$ cat config.mk
export PLATFORM = asap7
export DESIGN_NAME = add_sub_stream
export DESIGN_NICKNAME = d
export VERILOG_FILES = /design/src/rtl/add_sub_pkg.sv /design/src/rtl/add_sub_bit.sv /design/src/rtl/stream_fifo.sv /design/src/rtl/add_sub_stream.sv
export SDC_FILE = /design/constraint.sdc
export NUM_CORES = 1
export LEC_CHECK = 0
export ABC_AREA = 1
export BUFFER_PORTS_ARGS = -buffer_cell BUFx4_ASAP7_75t_R
export CORE_UTILIZATION = 44
export CORNER = TC
export CTS_CLUSTER_SIZE = 20
export DETAILED_ROUTE_END_ITERATION = 12
export SETUP_SLACK_MARGIN = 5.0
export SYNTH_ARGS = -nofsm -noshare
export SYNTH_HDL_FRONTEND = slang
export SYNTH_SLANG_ARGS = --single-unit
$ cat constraint.sdc
# times in ps, capacitances in fF
create_clock -name clk -period 760 [get_ports clk]
set_input_delay 76 -clock clk [delete_from_list [all_inputs] [get_ports clk]]
set_output_delay 76 -clock clk [all_outputs]
set_load 5 [all_outputs]
$ cat src/rtl/add_sub_pkg.sv
// Shared constants for the add/sub stream: opcode encodings and packed input field offsets.
// Latency: none (package only).
// Backpressure: none (package only).
package add_sub_pkg;

  // Opcode encodings carried in the low bit of the packed input word
  localparam logic OP_ADD = 1'b0;
  localparam logic OP_SUB = 1'b1;

  // Fixed low-order bit positions of the packed word: [1] is a spare, [0] is op
  localparam int OP_BIT     = 0;
  localparam int UNUSED_BIT = 1;

  // MSB of operand a in a packed word {a, b, spare, op}
  function automatic int A_MSB(input int data_width);
    return 2 * data_width + 1;
  endfunction

  // MSB of operand b in a packed word {a, b, spare, op}
  function automatic int B_MSB(input int data_width);
    return data_width + 1;
  endfunction

  // Total packed input word width for a given operand width
  function automatic int IN_WIDTH(input int data_width);
    return 2 * data_width + 2;
  endfunction

endpackage

$ cat src/rtl/add_sub_bit.sv
// N-bit unsigned add/subtract, ripple-carry; subtract is a + ~b + 1 and reports borrow in the top bit.
// Latency: purely combinational.
// Backpressure: none; outputs follow inputs.
module add_sub_bit #(
  parameter int N = 4
) (
  input  logic [N-1:0] a,
  input  logic [N-1:0] b,
  input  logic         op,
  output logic [N:0]   result,
  output logic         carry_out
);

  import add_sub_pkg::*;

  // Ripple chain: op seeds the carry-in and inverts b, so one adder serves both ops.
  // For subtract the chain carry is "no borrow", so the top bit is its complement.
  always_comb begin : ripple
    logic c;
    logic bi;
    logic [N-1:0] sum;
    c   = (op == OP_SUB);
    bi  = 1'b0;
    sum = '0;
    for (int i = 0; i < N; i++) begin
      bi     = b[i] ^ (op == OP_SUB);
      sum[i] = a[i] ^ bi ^ c;
      c      = (a[i] & bi) | (a[i] & c) | (bi & c);
    end
    result = {((op == OP_SUB) ? ~c : c), sum};
  end

  assign carry_out = result[N];

endmodule

$ cat src/rtl/stream_fifo.sv
// Count-based synchronous FIFO, no bypass: a word written at edge k is at the head from cycle k+1.
// Latency: 1 edge write-to-head.
// Backpressure: push ignored when full, pop ignored when empty; caller gates with full/empty.
module stream_fifo #(
  parameter int WIDTH = 10,
  parameter int DEPTH = 4
) (
  input  logic             clk,
  input  logic             rst_n,
  input  logic             push,
  input  logic [WIDTH-1:0] push_data,
  input  logic             pop,
  output logic [WIDTH-1:0] head_data,
  output logic             full,
  output logic             empty
);

  localparam int PTR_W = (DEPTH > 1) ? $clog2(DEPTH) : 1;
  localparam int CNT_W = $clog2(DEPTH + 1);

  logic [WIDTH-1:0] mem [DEPTH];
  logic [PTR_W-1:0] wr_ptr;
  logic [PTR_W-1:0] rd_ptr;
  logic [CNT_W-1:0] count;
  logic             push_ok;
  logic             pop_ok;

  assign full    = (count == CNT_W'(DEPTH));
  assign empty   = (count == '0);
  assign push_ok = push && !full;
  assign pop_ok  = pop && !empty;

  // Storage needs no reset: reset clears the pointers, which makes every entry invisible.
  always_ff @(posedge clk) begin
    if (rst_n && push_ok) begin
      mem[wr_ptr] <= push_data;
    end
  end

  // Pointer and occupancy tracking; pointers wrap naturally since DEPTH is a power of two.
  always_ff @(posedge clk) begin
    if (!rst_n) begin
      wr_ptr <= '0;
      rd_ptr <= '0;
      count  <= '0;
    end else begin
      if (push_ok) wr_ptr <= wr_ptr + PTR_W'(1);
      if (pop_ok)  rd_ptr <= rd_ptr + PTR_W'(1);
      unique case ({push_ok, pop_ok})
        2'b10:   count <= count + CNT_W'(1);
        2'b01:   count <= count - CNT_W'(1);
        default: count <= count;
      endcase
    end
  end

  assign head_data = mem[rd_ptr];

endmodule

$ cat src/rtl/add_sub_stream.sv
// Streaming front-end: buffers packed {a,b,spare,op} words, computes a+b / a-b on the head, tags with idx.
// Latency: 2 edges from input accept to out_valid with an empty FIFO; 1 result per cycle sustained.
// Backpressure: in_ready reflects FIFO space only; out_* held while out_valid && !out_ready.
// Optional ADD_SUB_STREAM_STATS_EN adds saturating handshake/carry counters stat_ops and stat_carry.
module add_sub_stream #(
  parameter int DATA_WIDTH   = 4,
  parameter int GOLDEN_WIDTH = DATA_WIDTH + 1,
  parameter int INPUT_WIDTH  = 2 * DATA_WIDTH + 2,
  parameter int DEPTH        = 4,
  parameter int IDX_WIDTH    = 9
) (
  input  logic                    clk,
  input  logic                    rst_n,
  input  logic                    in_valid,
  output logic                    in_ready,
  input  logic [INPUT_WIDTH-1:0]  in_data,
  output logic                    out_valid,
  input  logic                    out_ready,
  output logic [GOLDEN_WIDTH-1:0] out_result,
  output logic                    out_carry,
  output logic                    out_op,
  output logic [IDX_WIDTH-1:0]    out_idx
`ifdef ADD_SUB_STREAM_STATS_EN
  ,
  output logic [15:0]             stat_ops,
  output logic [15:0]             stat_carry
`endif
);

  import add_sub_pkg::*;

  localparam int A_HI = A_MSB(DATA_WIDTH);
  localparam int B_HI = B_MSB(DATA_WIDTH);

  logic [INPUT_WIDTH-1:0]  fifo_head;
  logic                    fifo_full;
  logic                    fifo_empty;
  logic                    push;
  logic                    load;
  logic                    out_ready_q;
  logic [DATA_WIDTH-1:0]   head_a;
  logic [DATA_WIDTH-1:0]   head_b;
  logic                    head_op;
  logic [GOLDEN_WIDTH-1:0] alu_result;
  logic                    alu_carry;
  logic [IDX_WIDTH-1:0]    idx_cnt;
  logic                    unused_spare;

  // Becomes 1 at the first edge with rst_n high, so in_ready stays low through reset and
  // rises one edge after release.
  always_ff @(posedge clk) begin
    if (!rst_n) out_ready_q <= 1'b0;
    else        out_ready_q <= 1'b1;
  end

  assign in_ready = rst_n && out_ready_q && !fifo_full;
  assign push     = in_valid && in_ready;
  assign load     = !fifo_empty && (!out_valid || out_ready);

  stream_fifo #(
    .WIDTH (INPUT_WIDTH),
    .DEPTH (DEPTH)
  ) u_fifo (
    .clk       (clk),
    .rst_n     (rst_n),
    .push      (push),
    .push_data (in_data),
    .pop       (load),
    .head_data (fifo_head),
    .full      (fifo_full),
    .empty     (fifo_empty)
  );

  assign head_a       = fifo_head[A_HI -: DATA_WIDTH];
  assign head_b       = fifo_head[B_HI -: DATA_WIDTH];
  assign head_op      = fifo_head[OP_BIT];
  assign unused_spare = fifo_head[UNUSED_BIT];

  add_sub_bit #(
    .N (DATA_WIDTH)
  ) u_alu (
    .a         (head_a),
    .b         (head_b),
    .op        (head_op),
    .result    (alu_result),
    .carry_out (alu_carry)
  );

  // Output stage: load from the FIFO head when the register is free or being drained,
  // otherwise drop valid once the consumer takes the last result.
  always_ff @(posedge clk) begin
    if (!rst_n) begin
      out_valid  <= 1'b0;
      out_result <= '0;
      out_carry  <= 1'b0;
      out_op     <= 1'b0;
      out_idx    <= '0;
      idx_cnt    <= '0;
    end else if (load) begin
      out_valid  <= 1'b1;
      out_result <= alu_result;
      out_carry  <= alu_carry;
      out_op     <= head_op;
      out_idx    <= idx_cnt;
      idx_cnt    <= idx_cnt + IDX_WIDTH'(1);
    end else if (out_ready) begin
      out_valid  <= 1'b0;
    end
  end

`ifdef ADD_SUB_STREAM_STATS_EN
  // Saturating counters of output handshakes and of those that carried/borrowed.
  always_ff @(posedge clk) begin
    if (!rst_n) begin
      stat_ops   <= '0;
      stat_carry <= '0;
    end else if (out_valid && out_ready) begin
      if (stat_ops != 16'hFFFF) stat_ops <= stat_ops + 16'd1;
      if (out_carry && (stat_carry != 16'hFFFF)) stat_carry <= stat_carry + 16'd1;
    end
  end
`endif

endmodule

$ cat asap7_excerpts/config.mk
# Excerpt of asap7/config.mk
# The design's config.mk overrides what is set with ?=.
export DONT_USE_CELLS          = *x1p*_ASAP7* *xp*_ASAP7*
export DONT_USE_CELLS          += SDF* ICG*
export MIN_ROUTING_LAYER       ?= M2
export MIN_CLK_ROUTING_LAYER   ?= M4
export MAX_ROUTING_LAYER       ?= M7
$ cat asap7_excerpts/tech.lef
# Excerpt of asap7/lef/asap7_tech_1x_201209.lef
LAYER M1
  TYPE ROUTING ;
  DIRECTION VERTICAL ;
  PITCH 0.036 ;
  WIDTH 0.018 ;
END M1
LAYER M2
  TYPE ROUTING ;
  DIRECTION HORIZONTAL ;
  WIDTH 0.018 ;
  PITCH 0.045 0.036 ;
END M2
LAYER M3
  TYPE ROUTING ;
  DIRECTION VERTICAL ;
  PITCH 0.036 ;
  WIDTH 0.018 ;
END M3
LAYER M4
  TYPE ROUTING ;
  DIRECTION HORIZONTAL ;
  PITCH 0.048 ;
  WIDTH 0.024 ;
END M4
LAYER M5
  TYPE ROUTING ;
  DIRECTION VERTICAL ;
  PITCH 0.048 ;
  WIDTH 0.024 ;
END M5
LAYER M6
  TYPE ROUTING ;
  DIRECTION HORIZONTAL ;
  PITCH 0.064 ;
  WIDTH 0.032 ;
END M6
LAYER M7
  TYPE ROUTING ;
  DIRECTION VERTICAL ;
  PITCH 0.064 ;
  WIDTH 0.032 ;
  TYPE ROUTING ;
  DIRECTION VERTICAL ;
END M7
# Excerpt of asap7/lef/asap7sc7p5t_28_R_1x_220121a.lef
SITE asap7sc7p5t
  CLASS CORE ;
  SIZE 0.054 BY 0.270 ;
END asap7sc7p5t
$ cat asap7_excerpts/setRC.tcl
# Excerpt of asap7/setRC.tcl
# kohm/um and fF/um, for estimates until the routed wires are extracted.
set_layer_rc -layer M2 -resistance 4.62311E-02 -capacitance 1.84542E-01
set_layer_rc -layer M3 -resistance 3.63251E-02 -capacitance 1.53955E-01
set_layer_rc -layer M4 -resistance 2.03083E-02 -capacitance 1.89434E-01
set_layer_rc -layer M5 -resistance 1.93005E-02 -capacitance 1.71593E-01
set_layer_rc -layer M6 -resistance 1.18619E-02 -capacitance 1.76146E-01
set_layer_rc -layer M7 -resistance 1.25311E-02 -capacitance 1.47030E-01
set_wire_rc -signal -resistance 3.23151E-02 -capacitance 1.73323E-01
set_wire_rc -clock -resistance 5.13971E-02 -capacitance 1.44549E-01
$ cat asap7_excerpts/cells.lib
/* An excerpt, not the whole library; the values are those that the flow read. Cells: for some kinds
   of gate, the type with the most total area after synthesis (run 1). Some cells of the worst setup
   path after layout (run 1) are included. Some of that path's arcs have their delay table, in full.
   All files have the units and conditions of the first. Other cells, attributes and tables are
   omitted. */
/* asap7/lib/NLDM/asap7sc7p5t_AO_RVT_TT_nldm_211120.lib.gz */
library (asap7sc7p5t_AO_RVT_TT_nldm_211120) {
  delay_model : table_lookup;
  capacitive_load_unit (1,ff);
  leakage_power_unit : "1pW";
  time_unit : "1ps";
  voltage_unit : "1V";
  nom_temperature : 25;
  nom_voltage : 0.7;
  operating_conditions (PVT_0P7V_25C) {
    process : 1;
    temperature : 25;
    voltage : 0.7;
  }
  cell (AO21x1_ASAP7_75t_R) {
    area : 0.08748;
    leakage_power () {
      value : 121.333;
    }
    pin (Y) {
      direction : output;
      function : "(A1 * A2) + (B)";
      max_capacitance : 46.08;
    }
    pin (A1) {
      direction : input;
      capacitance : 0.556025;
    }
    pin (A2) {
      direction : input;
      capacitance : 0.57002;
    }
    pin (B) {
      direction : input;
      capacitance : 0.570737;
    }
  }
}
/* asap7/lib/NLDM/asap7sc7p5t_INVBUF_RVT_TT_nldm_220122.lib.gz */
library (asap7sc7p5t_INVBUF_RVT_TT_nldm_211120) {
  lu_table_template (delay_template_7x7_x1) {
    variable_1 : input_net_transition;
    variable_2 : total_output_net_capacitance;
  }
  cell (INVx1_ASAP7_75t_R) {
    area : 0.04374;
    pin (Y) {
      direction : output;
      function : "!A";
      max_capacitance : 46.08;
      timing () {
        related_pin : "A";
        timing_sense : negative_unate;
        timing_type : combinational;
        cell_fall (delay_template_7x7_x1) {
          index_1 ("5, 10, 20, 40, 80, 160, 320");
          index_2 ("0.72, 1.44, 2.88, 5.76, 11.52, 23.04, 46.08");
          values ( \
            "6.00518, 8.39622, 13.0781, 22.4237, 41.1426, 78.379, 153.031", \
            "7.71302, 10.1596, 14.8368, 24.1492, 42.761, 80.0613, 154.617", \
            "10.1061, 13.3743, 18.4017, 27.697, 46.399, 83.5346, 158.105", \
            "13.269, 17.8226, 24.5832, 35.049, 53.655, 90.7296, 165.181", \
            "17.3575, 23.7179, 33.1966, 47.1425, 68.0362, 105.158, 179.514", \
            "22.5185, 31.2389, 44.3655, 63.7283, 92.1292, 134.491, 208.906", \
            "28.6074, 40.4989, 58.5851, 85.3283, 124.678, 182.428, 267.697" \
          );
        }
      }
    }
    pin (A) {
      direction : input;
      capacitance : 0.619928;
    }
  }
}
/* asap7/lib/NLDM/asap7sc7p5t_SEQ_RVT_TT_nldm_220123.lib */
library (asap7sc7p5t_SEQ_RVT_TT_nldm_220123) {
  lu_table_template (delay_template_7x7) {
    variable_1 : input_net_transition;
    variable_2 : total_output_net_capacitance;
  }
  cell (DFFHQNx1_ASAP7_75t_R) {
    area : 0.2916;
    leakage_power () {
      value : 229.737;
    }
    pin (QN) {
      direction : output;
      function : "IQN";
      max_capacitance : 46.08;
      timing () {
        related_pin : "CLK";
        timing_sense : non_unate;
        timing_type : rising_edge;
        cell_rise (delay_template_7x7) {
          index_1 ("5, 10, 20, 40, 80, 160, 320");
          index_2 ("0.72, 1.44, 2.88, 5.76, 11.52, 23.04, 46.08");
          values ( \
            "46.8856, 51.7585, 59.6949, 73.0025, 96.6372, 142.289, 233.065", \
            "48.6113, 53.4897, 61.4278, 74.7336, 98.3684, 144.016, 234.801", \
            "51.8696, 56.7494, 64.6866, 77.9935, 101.628, 147.28, 238.056", \
            "57.2704, 62.1524, 70.0953, 83.3979, 107.046, 152.682, 243.462", \
            "64.7174, 69.5804, 77.5282, 90.8352, 114.478, 160.117, 250.894", \
            "74.8327, 79.7006, 87.6505, 100.964, 124.6, 170.263, 261.046", \
            "88.0252, 92.9301, 100.866, 114.184, 137.832, 183.475, 274.383" \
          );
        }
      }
    }
    pin (CLK) {
      direction : input;
      capacitance : 0.474736;
    }
    pin (D) {
      direction : input;
      capacitance : 0.558822;
    }
    ff (IQN,IQNN) {
      clocked_on : "CLK";
      next_state : "!D";
    }
  }
}
/* asap7/lib/NLDM/asap7sc7p5t_SIMPLE_RVT_TT_nldm_211120.lib.gz */
library (asap7sc7p5t_SIMPLE_RVT_TT_nldm_211120) {
  cell (NOR2x1_ASAP7_75t_R) {
    area : 0.08748;
    leakage_power () {
      value : 82.0628;
    }
    pin (Y) {
      direction : output;
      function : "(!A * !B)";
      max_capacitance : 46.08;
    }
    pin (A) {
      direction : input;
      capacitance : 1.00136;
    }
    pin (B) {
      direction : input;
      capacitance : 1.01718;
    }
  }
}
[Word level (Yosys, flattened, before mapping)]
Memory sizes are Yosys's and may differ from the RTL's. A register that Yosys moved wholly into a read port is not among the register bits.
Index checks and enable logic that the tools add are counted.
Word-level totals
  register bits after elaboration: 34
  bits in writable memories: 40
  output and inout port bits: 18
  memories kept: 1
  bits in read-only memories: 0
  bits of input ports: 14
  latch bits: 0
  logic and storage cells: 75
Memories
  u_fifo.mem: depth 4, width 10, rd ports 1, clocked after Yosys merged registers in 1, wr ports 1, RTL line stream_fifo.sv:21  | logic [WIDTH-1:0] mem [DEPTH];
Operators by class
  multipliers: 0
  $lt $le $gt $ge: 0
  divide/modulo/power cells: 0
  multiplexer cells: 9
  reduce and logical (&&, ||, !) cells: 14
  $add $sub $neg: 5
  bitwise operators: 33
  eq/ne operators: 3
  shifts and indexed selects: 0
Operators with widths (count)
  1-bit bitwise AND: 12
  1-bit bitwise XOR: 12
  9-bit by 1-bit adder with 9-bit output, second input constant: 1
  1-bit OR: 8
  1-bit logical AND: 7
  1-bit two-way mux: 6
  3-bit case mux with 2 select lines: 1
  2-bit by 1-bit adder with 2-bit output, second input constant: 2
  2-bit two-way mux: 2
  2-bit nonzero test: 2
  3-bit by 1-bit adder with 3-bit output, second input constant: 1
  3-bit equality test, second input constant: 1
  1-bit zero test: 3
  3-bit zero test: 1
  3-bit by 1-bit subtractor with 3-bit output, second input constant: 1
  2-bit by 1-bit equality test with 1-bit output, second input constant: 1
  2-bit equality test, second input constant: 1
  1-bit logical OR: 1
  1-bit NOT: 1

[Depth between registers and ports, before layout]
Gate-level depths: netlist (run 1).
  word-level depth: 15
  depth in mapped cells: 14
  depth with buffers taken out: 13

[Modules after synthesis]
A second synthesis (run 1) with hierarchy kept.
Second synthesis, totals
  cells, all modules: 406
  area, all modules: 53.130 sq um
By module, submodules not included
  stream_fifo: cells an instance 259, area each 34.059 sq um, instances 1, seq. area each 14.288 sq um
  add_sub_stream: cells an instance 130, area each 17.044 sq um, instances 1, seq. area each 7.873 sq um
  add_sub_bit: cells an instance 17, area each 2.027 sq um, instances 1, seq. area each 0.000 sq um

[Worst setup path before layout (run 1)]
No wires, ideal clock.
  kind: register to register
  from: reg (tool-made name)
  to: reg out_result[4]
  data arrival time: 377.3 ps
  setup time: 20.8 ps
  path slack: 361.9 ps
  required time: 739.2 ps
  buffers on the path: 1
  stages on the path, launching flop included: 14
  period minus slack after synthesis: 398.1 ps
  cells stage by stage: DFFHQNx1 BUFx3 INVx1 AO21x1 AO21x1 NAND2x1 XNOR2x2 FAx1 FAx1 INVx1 FAx1 AND3x1 AO21x1 AOI21x1
RTL lines
  end signal: assignment: RTL line add_sub_stream.sv:101  | out_result <= alu_result;
  end: declaration: RTL line add_sub_stream.sv:19  | output logic [GOLDEN_WIDTH-1:0] out_result,

[Cells and area after synthesis (run 1), for the excerpt's cell types]
Instances and area
  DFFHQNx1: count 71, total area 20.704 sq um
  AO21x1: count 79, total area 6.911 sq um
  NOR2x1: count 46, total area 4.024 sq um
  INVx1: count 35, total area 1.531 sq um
  other types (25): count 119, total area 12.962 sq um
  all cells: count 350, total area 46.131 sq um

[Worst setup path after layout (run 1), arc by arc]
Loads are pin plus wire capacitance. Wire resistance can move a delay away from a plain table lookup.
Start of the path
  kind: register to register
  clock arrival at the launching flip-flop: 63.8 ps
Arc by arc
  DFFHQNx1: arc CLK->QN, edge in and out rise->rise, wire delay to the input 0.0 ps, input slew 35.5 ps, load 14.40 fF, arc delay 116.0 ps, output arrival 179.9 ps
  INVx1: arc A->Y, edge in and out rise->fall, wire delay to the input 1.7 ps, input slew 140.2 ps, load 13.55 fF, arc delay 91.4 ps, output arrival 272.9 ps
  AO21x1: arc A1->Y, edge in and out fall->fall, wire delay to the input 0.9 ps, input slew 122.9 ps, load 0.66 fF, arc delay 42.8 ps, output arrival 316.6 ps
  AO21x1: arc B->Y, edge in and out fall->fall, wire delay to the input 0.0 ps, input slew 12.2 ps, load 1.05 fF, arc delay 24.0 ps, output arrival 340.7 ps
  NAND2x1: arc B->Y, edge in and out fall->rise, wire delay to the input 0.1 ps, input slew 14.6 ps, load 5.75 fF, arc delay 31.9 ps, output arrival 372.6 ps
  NOR2x1: arc B->Y, edge in and out rise->fall, wire delay to the input 0.2 ps, input slew 59.0 ps, load 0.64 fF, arc delay 17.0 ps, output arrival 389.8 ps
  AO21x1: arc B->Y, edge in and out fall->fall, wire delay to the input 0.1 ps, input slew 17.3 ps, load 2.41 fF, arc delay 30.3 ps, output arrival 420.2 ps
  FAx1: arc A->CON, edge in and out fall->rise, wire delay to the input 0.4 ps, input slew 21.6 ps, load 1.54 fF, arc delay 30.9 ps, output arrival 451.5 ps
  FAx1: arc CI->CON, edge in and out rise->fall, wire delay to the input 0.1 ps, input slew 46.4 ps, load 0.70 fF, arc delay 25.5 ps, output arrival 477.0 ps
  INVx1: arc A->Y, edge in and out fall->rise, wire delay to the input 0.0 ps, input slew 29.7 ps, load 1.53 fF, arc delay 18.3 ps, output arrival 495.3 ps
  FAx1: arc CI->CON, edge in and out rise->fall, wire delay to the input 0.1 ps, input slew 21.2 ps, load 1.74 fF, arc delay 25.3 ps, output arrival 520.7 ps
  AND3x1: arc B->Y, edge in and out fall->fall, wire delay to the input 0.1 ps, input slew 35.8 ps, load 0.66 fF, arc delay 23.5 ps, output arrival 544.3 ps
  AO21x1: arc B->Y, edge in and out fall->fall, wire delay to the input 0.0 ps, input slew 8.7 ps, load 1.06 fF, arc delay 23.1 ps, output arrival 567.5 ps
  AOI21x1: arc A2->Y, edge in and out fall->rise, wire delay to the input 0.1 ps, input slew 13.2 ps, load 0.63 fF, arc delay 12.0 ps, output arrival 579.6 ps
At the end point
  data arrival time: 579.7 ps
  required time: 814.3 ps
  path slack: 234.6 ps

==> summary.md, run 1 <==
| Metric | Value |
|---|---|
| Die Ht | `12.2 um` |
| Detailed Place HPWL | `473 um` |
| Sequential element share of the synthesized area | `44.9%` |
| Combinational share of power | `50.3%` |
| Global Route Usage Sum | `6.31%` |
| Syn_nets | `367` |
| Clock Sinks | `71` |
| Largest net degree at the start of global routing | `26` |
| Setup-failing EPs final | `0` |
| Dpl ws | `230 ps` |
| Grt ovf | `0` |
| Yosys top cell area share | `44.9%` |
| Pins Over Slew Limit | `0` |
| # hold bufs at CTS | `0` |
| Pint | `0.319 mW` |
| Cell count after synthesis | `350` |
| H-tree level count | `3` |
| Yosys warns | `1` |
| Synth Cell Area | `46.1 um^2` |
| Worst-path fanout max | `19` |
| Num CTS Buffers | `9` |
| Switching Fraction | `38.7%` |
| CP Class | `register to register` |
| Vias in the first global route | `2,651` |
| Clk_skew | `5.70 ps` |
| Clk buf depth | `2` |
| Most frequent cell after synthesis | `AO21x1` |
| Critical path data arrival time | `580 ps` |
| Iteration-0 DRC Markers | `80` |
| # Post-CTS Setup Buffers | `0` |
| FP Rows | `37` |
| Synth cell types | `29` |
| Reg clk slew, reported paths | `35 ps` |
| Setup tns final | `0 ps` |
| Main synth FF type | `DFFHQNx1` |
| Setup ws final | `235 ps` |
| Nets | `391` |
| DR pass1 iterations | `3` |
| Final ANT Viol Nets | `0` |
| CP required | `814 ps` |
| Headroom to the max-slew limit | `47.6%` |
| Worst Setup End Kind | `register` |
| DRT Wirelength | `715 um` |
| Die ar. | `150 um^2` |
| RePlAce Congestion | `0.505` |
| Worst-skew pair later-pin latency | `64 ps` |
| Worst Max-Slew Pin Slew | `168 ps` |
| PwrDens | `10,200 nW/um^2` |
| Initial Utilization | `45.2%` |
| CTS tree | `built` |
| Max IR drop VDD | `3010 uV` |
| Count of final hold-check violations | `0` |
| Buffers on Ports | `30` |
| DRC violations left | `0` |
| First-pass GRT wire length | `1210 um` |
| Via count | `2,815` |
| Share of post-route cells with drive strength above 1 | `21.6%` |
| Avg Vias per Cell | `6.21` |
| Tcrit/Tclk final | `69.1%` |
| Flop pwr share | `37.9%` |
| Min-delay worst type | `input pin to register` |
| Leakage | `40.9 nW` |
| Per-cell routed wire length | `1.58 um` |
| Outcome | `finished, final reports clean` |
| Synth cell count leaders | `79 x AO21x1, 71 x DFFHQNx1, 46 x NOR2x1` |
| Synth top area cells | `DFFHQNx1 45%, AO21x1 15%, NOR2x1 8.7%` |
| Antenna fix cells | `0` |
| Resized cells post-CTS | `0` |
| Mean post-synth cell area | `0.132 um^2` |
| CP startpoint kind | `register` |
| Fmax | `1.90 GHz` |
| Overall die width | `12.2 um` |
| Area Growth Syn to Fin | `10.4%` |
| Clk pwr share | `11.8%` |
| RSZ-0062 raised after global routing | `no` |
| Post-layout min period | `525 ps` |
| Fillers | `580` |
| Yosys reg bits | `71` |
| Root buffer cell | `BUFx2` |
| NetSw | `0.202 mW` |
| # IOs | `32` |
| Max_cap viols | `0` |
| Cell accounting for the most synthesized area | `DFFHQNx1` |
| Fraction of registers with async set/reset | `0%` |
| Core area | `102 um^2` |
-- logic make-up after synthesis --
| logic type | after synthesis | synth area share (%) |
|---|---|---|
| DFF | 71 | 44.9 |
| buffers and inverters | 54 | 7.46 |
| xor gates and xnor gates | 4 | 1.39 |
| adders and majority gates | 3 | 1.33 |
| AOI/OAI and AO/OA | 116 | 24.2 |
| and+or+nand+nor | 102 | 20.7 |
-- routing by layer --
layer,share of wire (%),wire length (um),up-vias,GRT usage (%)
M5,3.1,22,0,2.63
M3,47,335,93,12.2
M4,5.7,41,20,1.87
M7,0,0,-,0
M1,-,-,1183,-
M2,44,316,1519,14.2
M6,0,0,0,0
-- placed cells by master (no fill, tap or decap), types with 4 or more instances in the layout --
cell type,count
OAI21x1,6
BUFx4,30
AO21x1,79
NAND2x1,22
NAND3x1,4
BUFx2,10
AOI21x1,12
NOR2x1,46
OA21x2,13
INVx1,35
BUFx4f,4
OR2x2,4
DFFHQNx1,71
AND3x1,13
AND2x2,5
-- power groups by stage --
| stage | Combinational, mW | Sequential (mW) | Clock [mW] |
|---|---|---|---|
| floorplan | 0.240 | 0.194 | 0 |
| global placement | 0.263 | 0.203 | 0 |
| detailed placement | 0.264 | 0.203 | 0 |
| CTS | 0.265 | 0.198 | 0.0633 |
| global route | 0.277 | 0.200 | 0.0667 |
| finish | 0.262 | 0.197 | 0.0613 |
-- metrics by stage --
step                total power, mW  utilization [%]  hold slack, ps  instances  area [um^2]
floorplan                     0.434                -            57.2        350         46.1
global placement              0.467             48.6            59.8        437         49.6
detailed placement            0.467             48.6            60.1        437         49.6
CTS                           0.526             49.9            32.1        453         50.9
global route                  0.544             49.9            28.0        453         50.9
finish                        0.521             49.9            35.5        453         50.9
-- flip-flops by register name, indices dropped and copies added (netlist names), named ones only --
name           flops
idx_cnt            9
u_fifo.mem        36
out_op             1
out_ready_q        1
out_valid          1
u_fifo.wr_ptr      2
u_fifo.rd_ptr      2
out_result         5
out_idx            9
u_fifo.count       3
-- worst paths after layout --
check / slack (ps) / cells past startpoint / start / to
worst max register to register: 235 / 13 / register / out_result[4]
worst min-delay path: 35 / 1 / rst_n / out_ready_q
worst min register to register: 58 / 1 / idx_cnt[8] / out_idx[8]
worst max-delay path: 235 / 13 / register / out_result[4]
-- area by class of cell --
cell class                 count  area, um^2  share of cell area, %
multi-input combinational    225        22.0                   43.2
tap                           74        2.16                   4.24
timing repair buffer          31        3.15                   6.18
inverter                      36        1.59                   3.12
clock inverter                 2       0.146                  0.286
sequential                    71        20.7                   40.7
clock buffer                  14        1.20                   2.35
-- worst max-delay path: stages, from the launching register on --
cell and delay (ps):
DFFHQNx1 116, INVx1 91, AO21x1 43, AO21x1 24, NAND2x1 32, NOR2x1 17
AO21x1 30, FAx1 31, FAx1 25, INVx1 18, FAx1 25, AND3x1 24
AO21x1 23, AOI21x1 12
(Power assumes the default switching activity.)
==> inputs of run 2 (changes only) <==
--- a/config.mk
+++ b/config.mk
@@ -11,6 +11,7 @@
 export CORNER = TC
 export CTS_CLUSTER_SIZE = 20
 export DETAILED_ROUTE_END_ITERATION = 12
+export PLACE_DENSITY = 0.66
 export SETUP_SLACK_MARGIN = 5.0
 export SYNTH_ARGS = -nofsm -noshare
 export SYNTH_HDL_FRONTEND = slang
==> constraint.sdc (replaced) <==
# times in ps, capacitances in fF
create_clock -name clk -period 460 [get_ports clk]
set_input_delay 46 -clock clk [delete_from_list [all_inputs] [get_ports clk]]
set_output_delay 46 -clock clk [all_outputs]
set_load 5 [all_outputs]
==> run 2 against run 1 <==
Effect of this change:
- power is 69% higher
- sequential power is 62% higher
- wire length down 1.1%
- worst hold slack lost 29 ps
- utilization is 0.77 points higher
- cell count rose by 1.5%
- first-iteration DRC count decreased by 49%
- critical path type unchanged
- largest cell class unchanged
==> summary.md, run 2 (synthesized netlist as in run 1, its figures left out) <==
| Metric | Value |
|---|---|
| Outcome | `finished, final reports clean` |
| Pins Over Slew Limit | `0 (unchanged)` |
| Total power | `0.882 mW (+69%)` |
| Fmax | `2.44 GHz (+28%)` |
| Min-delay worst type | `input pin to register` |
| Root buffer cell | `BUFx2` |
| Largest net degree at the start of global routing | `23 (-12%)` |
| Tcrit/Tclk final | `89.0% (+20 points)` |
| FP Rows | `37 (unchanged)` |
| Die ar. | `150 um^2 (unchanged)` |
| Count of final hold-check violations | `0 (unchanged)` |
| Clk buf depth | `2 (unchanged)` |
| Clk_skew | `5.98 ps (+0.272 ps)` |
| Leakage | `42.2 nW (+3.2%)` |
| Dpl ws | `55.6 ps (-174 ps)` |
| Biggest registers after layout | `u_fifo.mem: 36 flops, idx_cnt: 9 flops, out_idx: 9 flops` |
| Final ANT Viol Nets | `0 (unchanged)` |
| Worst-skew pair later-pin latency | `63 ps (about the same)` |
| Setup-failing EPs final | `0 (unchanged)` |
| Share of post-route cells with drive strength above 1 | `23.1% (+1.4 points)` |
| Initial Utilization | `45.2% (unchanged)` |
| Core area | `102 um^2 (unchanged)` |
| Hold WS | `6.05 ps (-29.4 ps)` |
| Die Ht | `12.2 um (unchanged)` |
| Overall die width | `12.2 um (unchanged)` |
| Commonest non-fill, non-tap cells in the layout | `79 x AO21x1, 71 x DFFHQNx1, 46 x NOR2x1` |
| DRT Wirelength | `707 um (-1.1%)` |
| # IOs | `32 (unchanged)` |
| Global Route Usage Sum | `6.18% (-0.13 points)` |
| Switching Fraction | `38.2% (-0.54 points)` |
| Nets | `398 (+1.8%)` |
| Clock Sinks | `71 (unchanged)` |
| Headroom to the max-slew limit | `64.6% (+17 points)` |
| CP required | `508 ps (-306 ps)` |
| Antenna fix cells | `0 (unchanged)` |
| Resized cells post-CTS | `0 (unchanged)` |
| Avg Vias per Cell | `6.01 (-3.2%)` |
| Vias in the first global route | `2,694 (+1.6%)` |
| Area Growth Syn to Fin | `12.1%` |
| CP startpoint kind | `register` |
| Reg2Reg Setup Slack | `51 ps (-184 ps)` |
| # hold bufs at CTS | `0 (unchanged)` |
| Buffers on Ports | `30 (unchanged)` |
| Grt ovf | `0 (unchanged)` |
| Post-layout min period | `409 ps (-116 ps)` |
| Num CTS Buffers | `9 (unchanged)` |
| Via count | `2,766 (-1.7%)` |
| Max IR drop VDD | `5450 uV (+81%)` |
| Flop pwr share | `36.2% (-1.7 points)` |
| Setup ws final | `50.5 ps (-184 ps)` |
| Pint | `0.545 mW (+71%)` |
| Iteration-0 DRC Markers | `41 (-49%)` |
| Combinational share of power | `51.1% (+0.8 points)` |
| Critical path data arrival time | `457 ps (-122 ps)` |
| RSZ-0062 raised after global routing | `no` |
| H-tree level count | `3 (unchanged)` |
| Largest register FFs | `36 (unchanged)` |
| Biggest register | `u_fifo.mem` |
| Worst Max-Slew Pin Slew | `113 ps (-54.3 ps)` |
| Reg clk slew, reported paths | `35 ps (about the same)` |
| RePlAce Congestion | `0.494 (-2.1%)` |
| First-pass GRT wire length | `1220 um (+1.2%)` |
| Worst Setup End Kind | `register` |
| Setup tns final | `0 ps (unchanged)` |
| PwrDens | `17,100 nW/um^2 (+67%)` |
| DRC violations left | `0 (unchanged)` |
| Clk pwr share | `12.6% (+0.8 points)` |
| # Post-CTS Setup Buffers | `0 (unchanged)` |
| Finished Cell Area | `51.7 um^2 (+1.5%)` |
| Per-cell routed wire length | `1.54 um (-2.6%)` |
| CP Class | `register to register` |
| CTS tree | `built` |
| Most common cell after layout, fill and taps aside | `AO21x1` |
| Dpl cell area | `50.2 um^2 (+1.2%)` |
| Fillers | `543 (-6.4%)` |
| Max_cap viols | `0 (unchanged)` |
| NetSw | `0.337 mW (+67%)` |
| Worst-path fanout max | `9 (-10)` |
| Detailed Place HPWL | `493 um (+4.1%)` |
| DR pass1 iterations | `2 (-1)` |
-- run 2: power by group through the flow --
stage                     clock network [mW]  registers (mW)  logic [mW]
after global placement                     0           0.329       0.449
after global routing                   0.119           0.324       0.475
after floorplan                            0           0.321       0.397
after detailed placement                   0           0.329       0.453
after CTS                              0.113           0.320       0.454
final                                  0.111           0.320       0.451
-- run 2: worst max-delay path, cell delays in order, from the launching register on --
cell	delay, ps
DFFHQNx1	61
INVx1	33
AO21x1	31
AO21x1	23
NAND2x1	33
XNOR2x2	48
FAx1	31
FAx1	27
INVx1	19
FAx1	27
AND3x1	25
AO21x1	23
AOI21x1	12
-- run 2: path summary, 6_finish.rpt --
path / start / to / cells past startpoint
min: rst_n / out_ready_q / 1
max: register / out_result[4] / 12
max reg2reg: register / out_result[4] / 12
min reg2reg: idx_cnt[8] / out_idx[8] / 1
-- run 2: layout make-up --
class                      count  area, um^2  share of cell area, %
inverter                      36        1.59                   3.07
multi-input combinational    225        22.0                   42.5
clock inverter                 1      0.0729                  0.141
tap                           74        2.16                   4.17
sequential                    71        20.7                   40.0
clock buffer                  15        1.44                   2.79
timing repair buffer          38        3.76                   7.27
-- run 2: through the flow --
step / util (%) / std cells
after global placement: 49.2 / 444
final: 50.7 / 460
after floorplan: - / 350
after global routing: 50.7 / 460
after CTS: 50.7 / 460
after detailed placement: 49.2 / 444
-- run 2: layer usage --
metal  global-route usage (%)  wire length, um  share of wire, %  vias up
M6                          0                0                 0        0
M4                       2.06               37               5.2       22
M5                       1.85               16               2.3        0
M2                       14.6              325                46     1458
M3                       11.8              328                46       89
M1                          -                -                 -     1197
M7                          0                0                 0        -
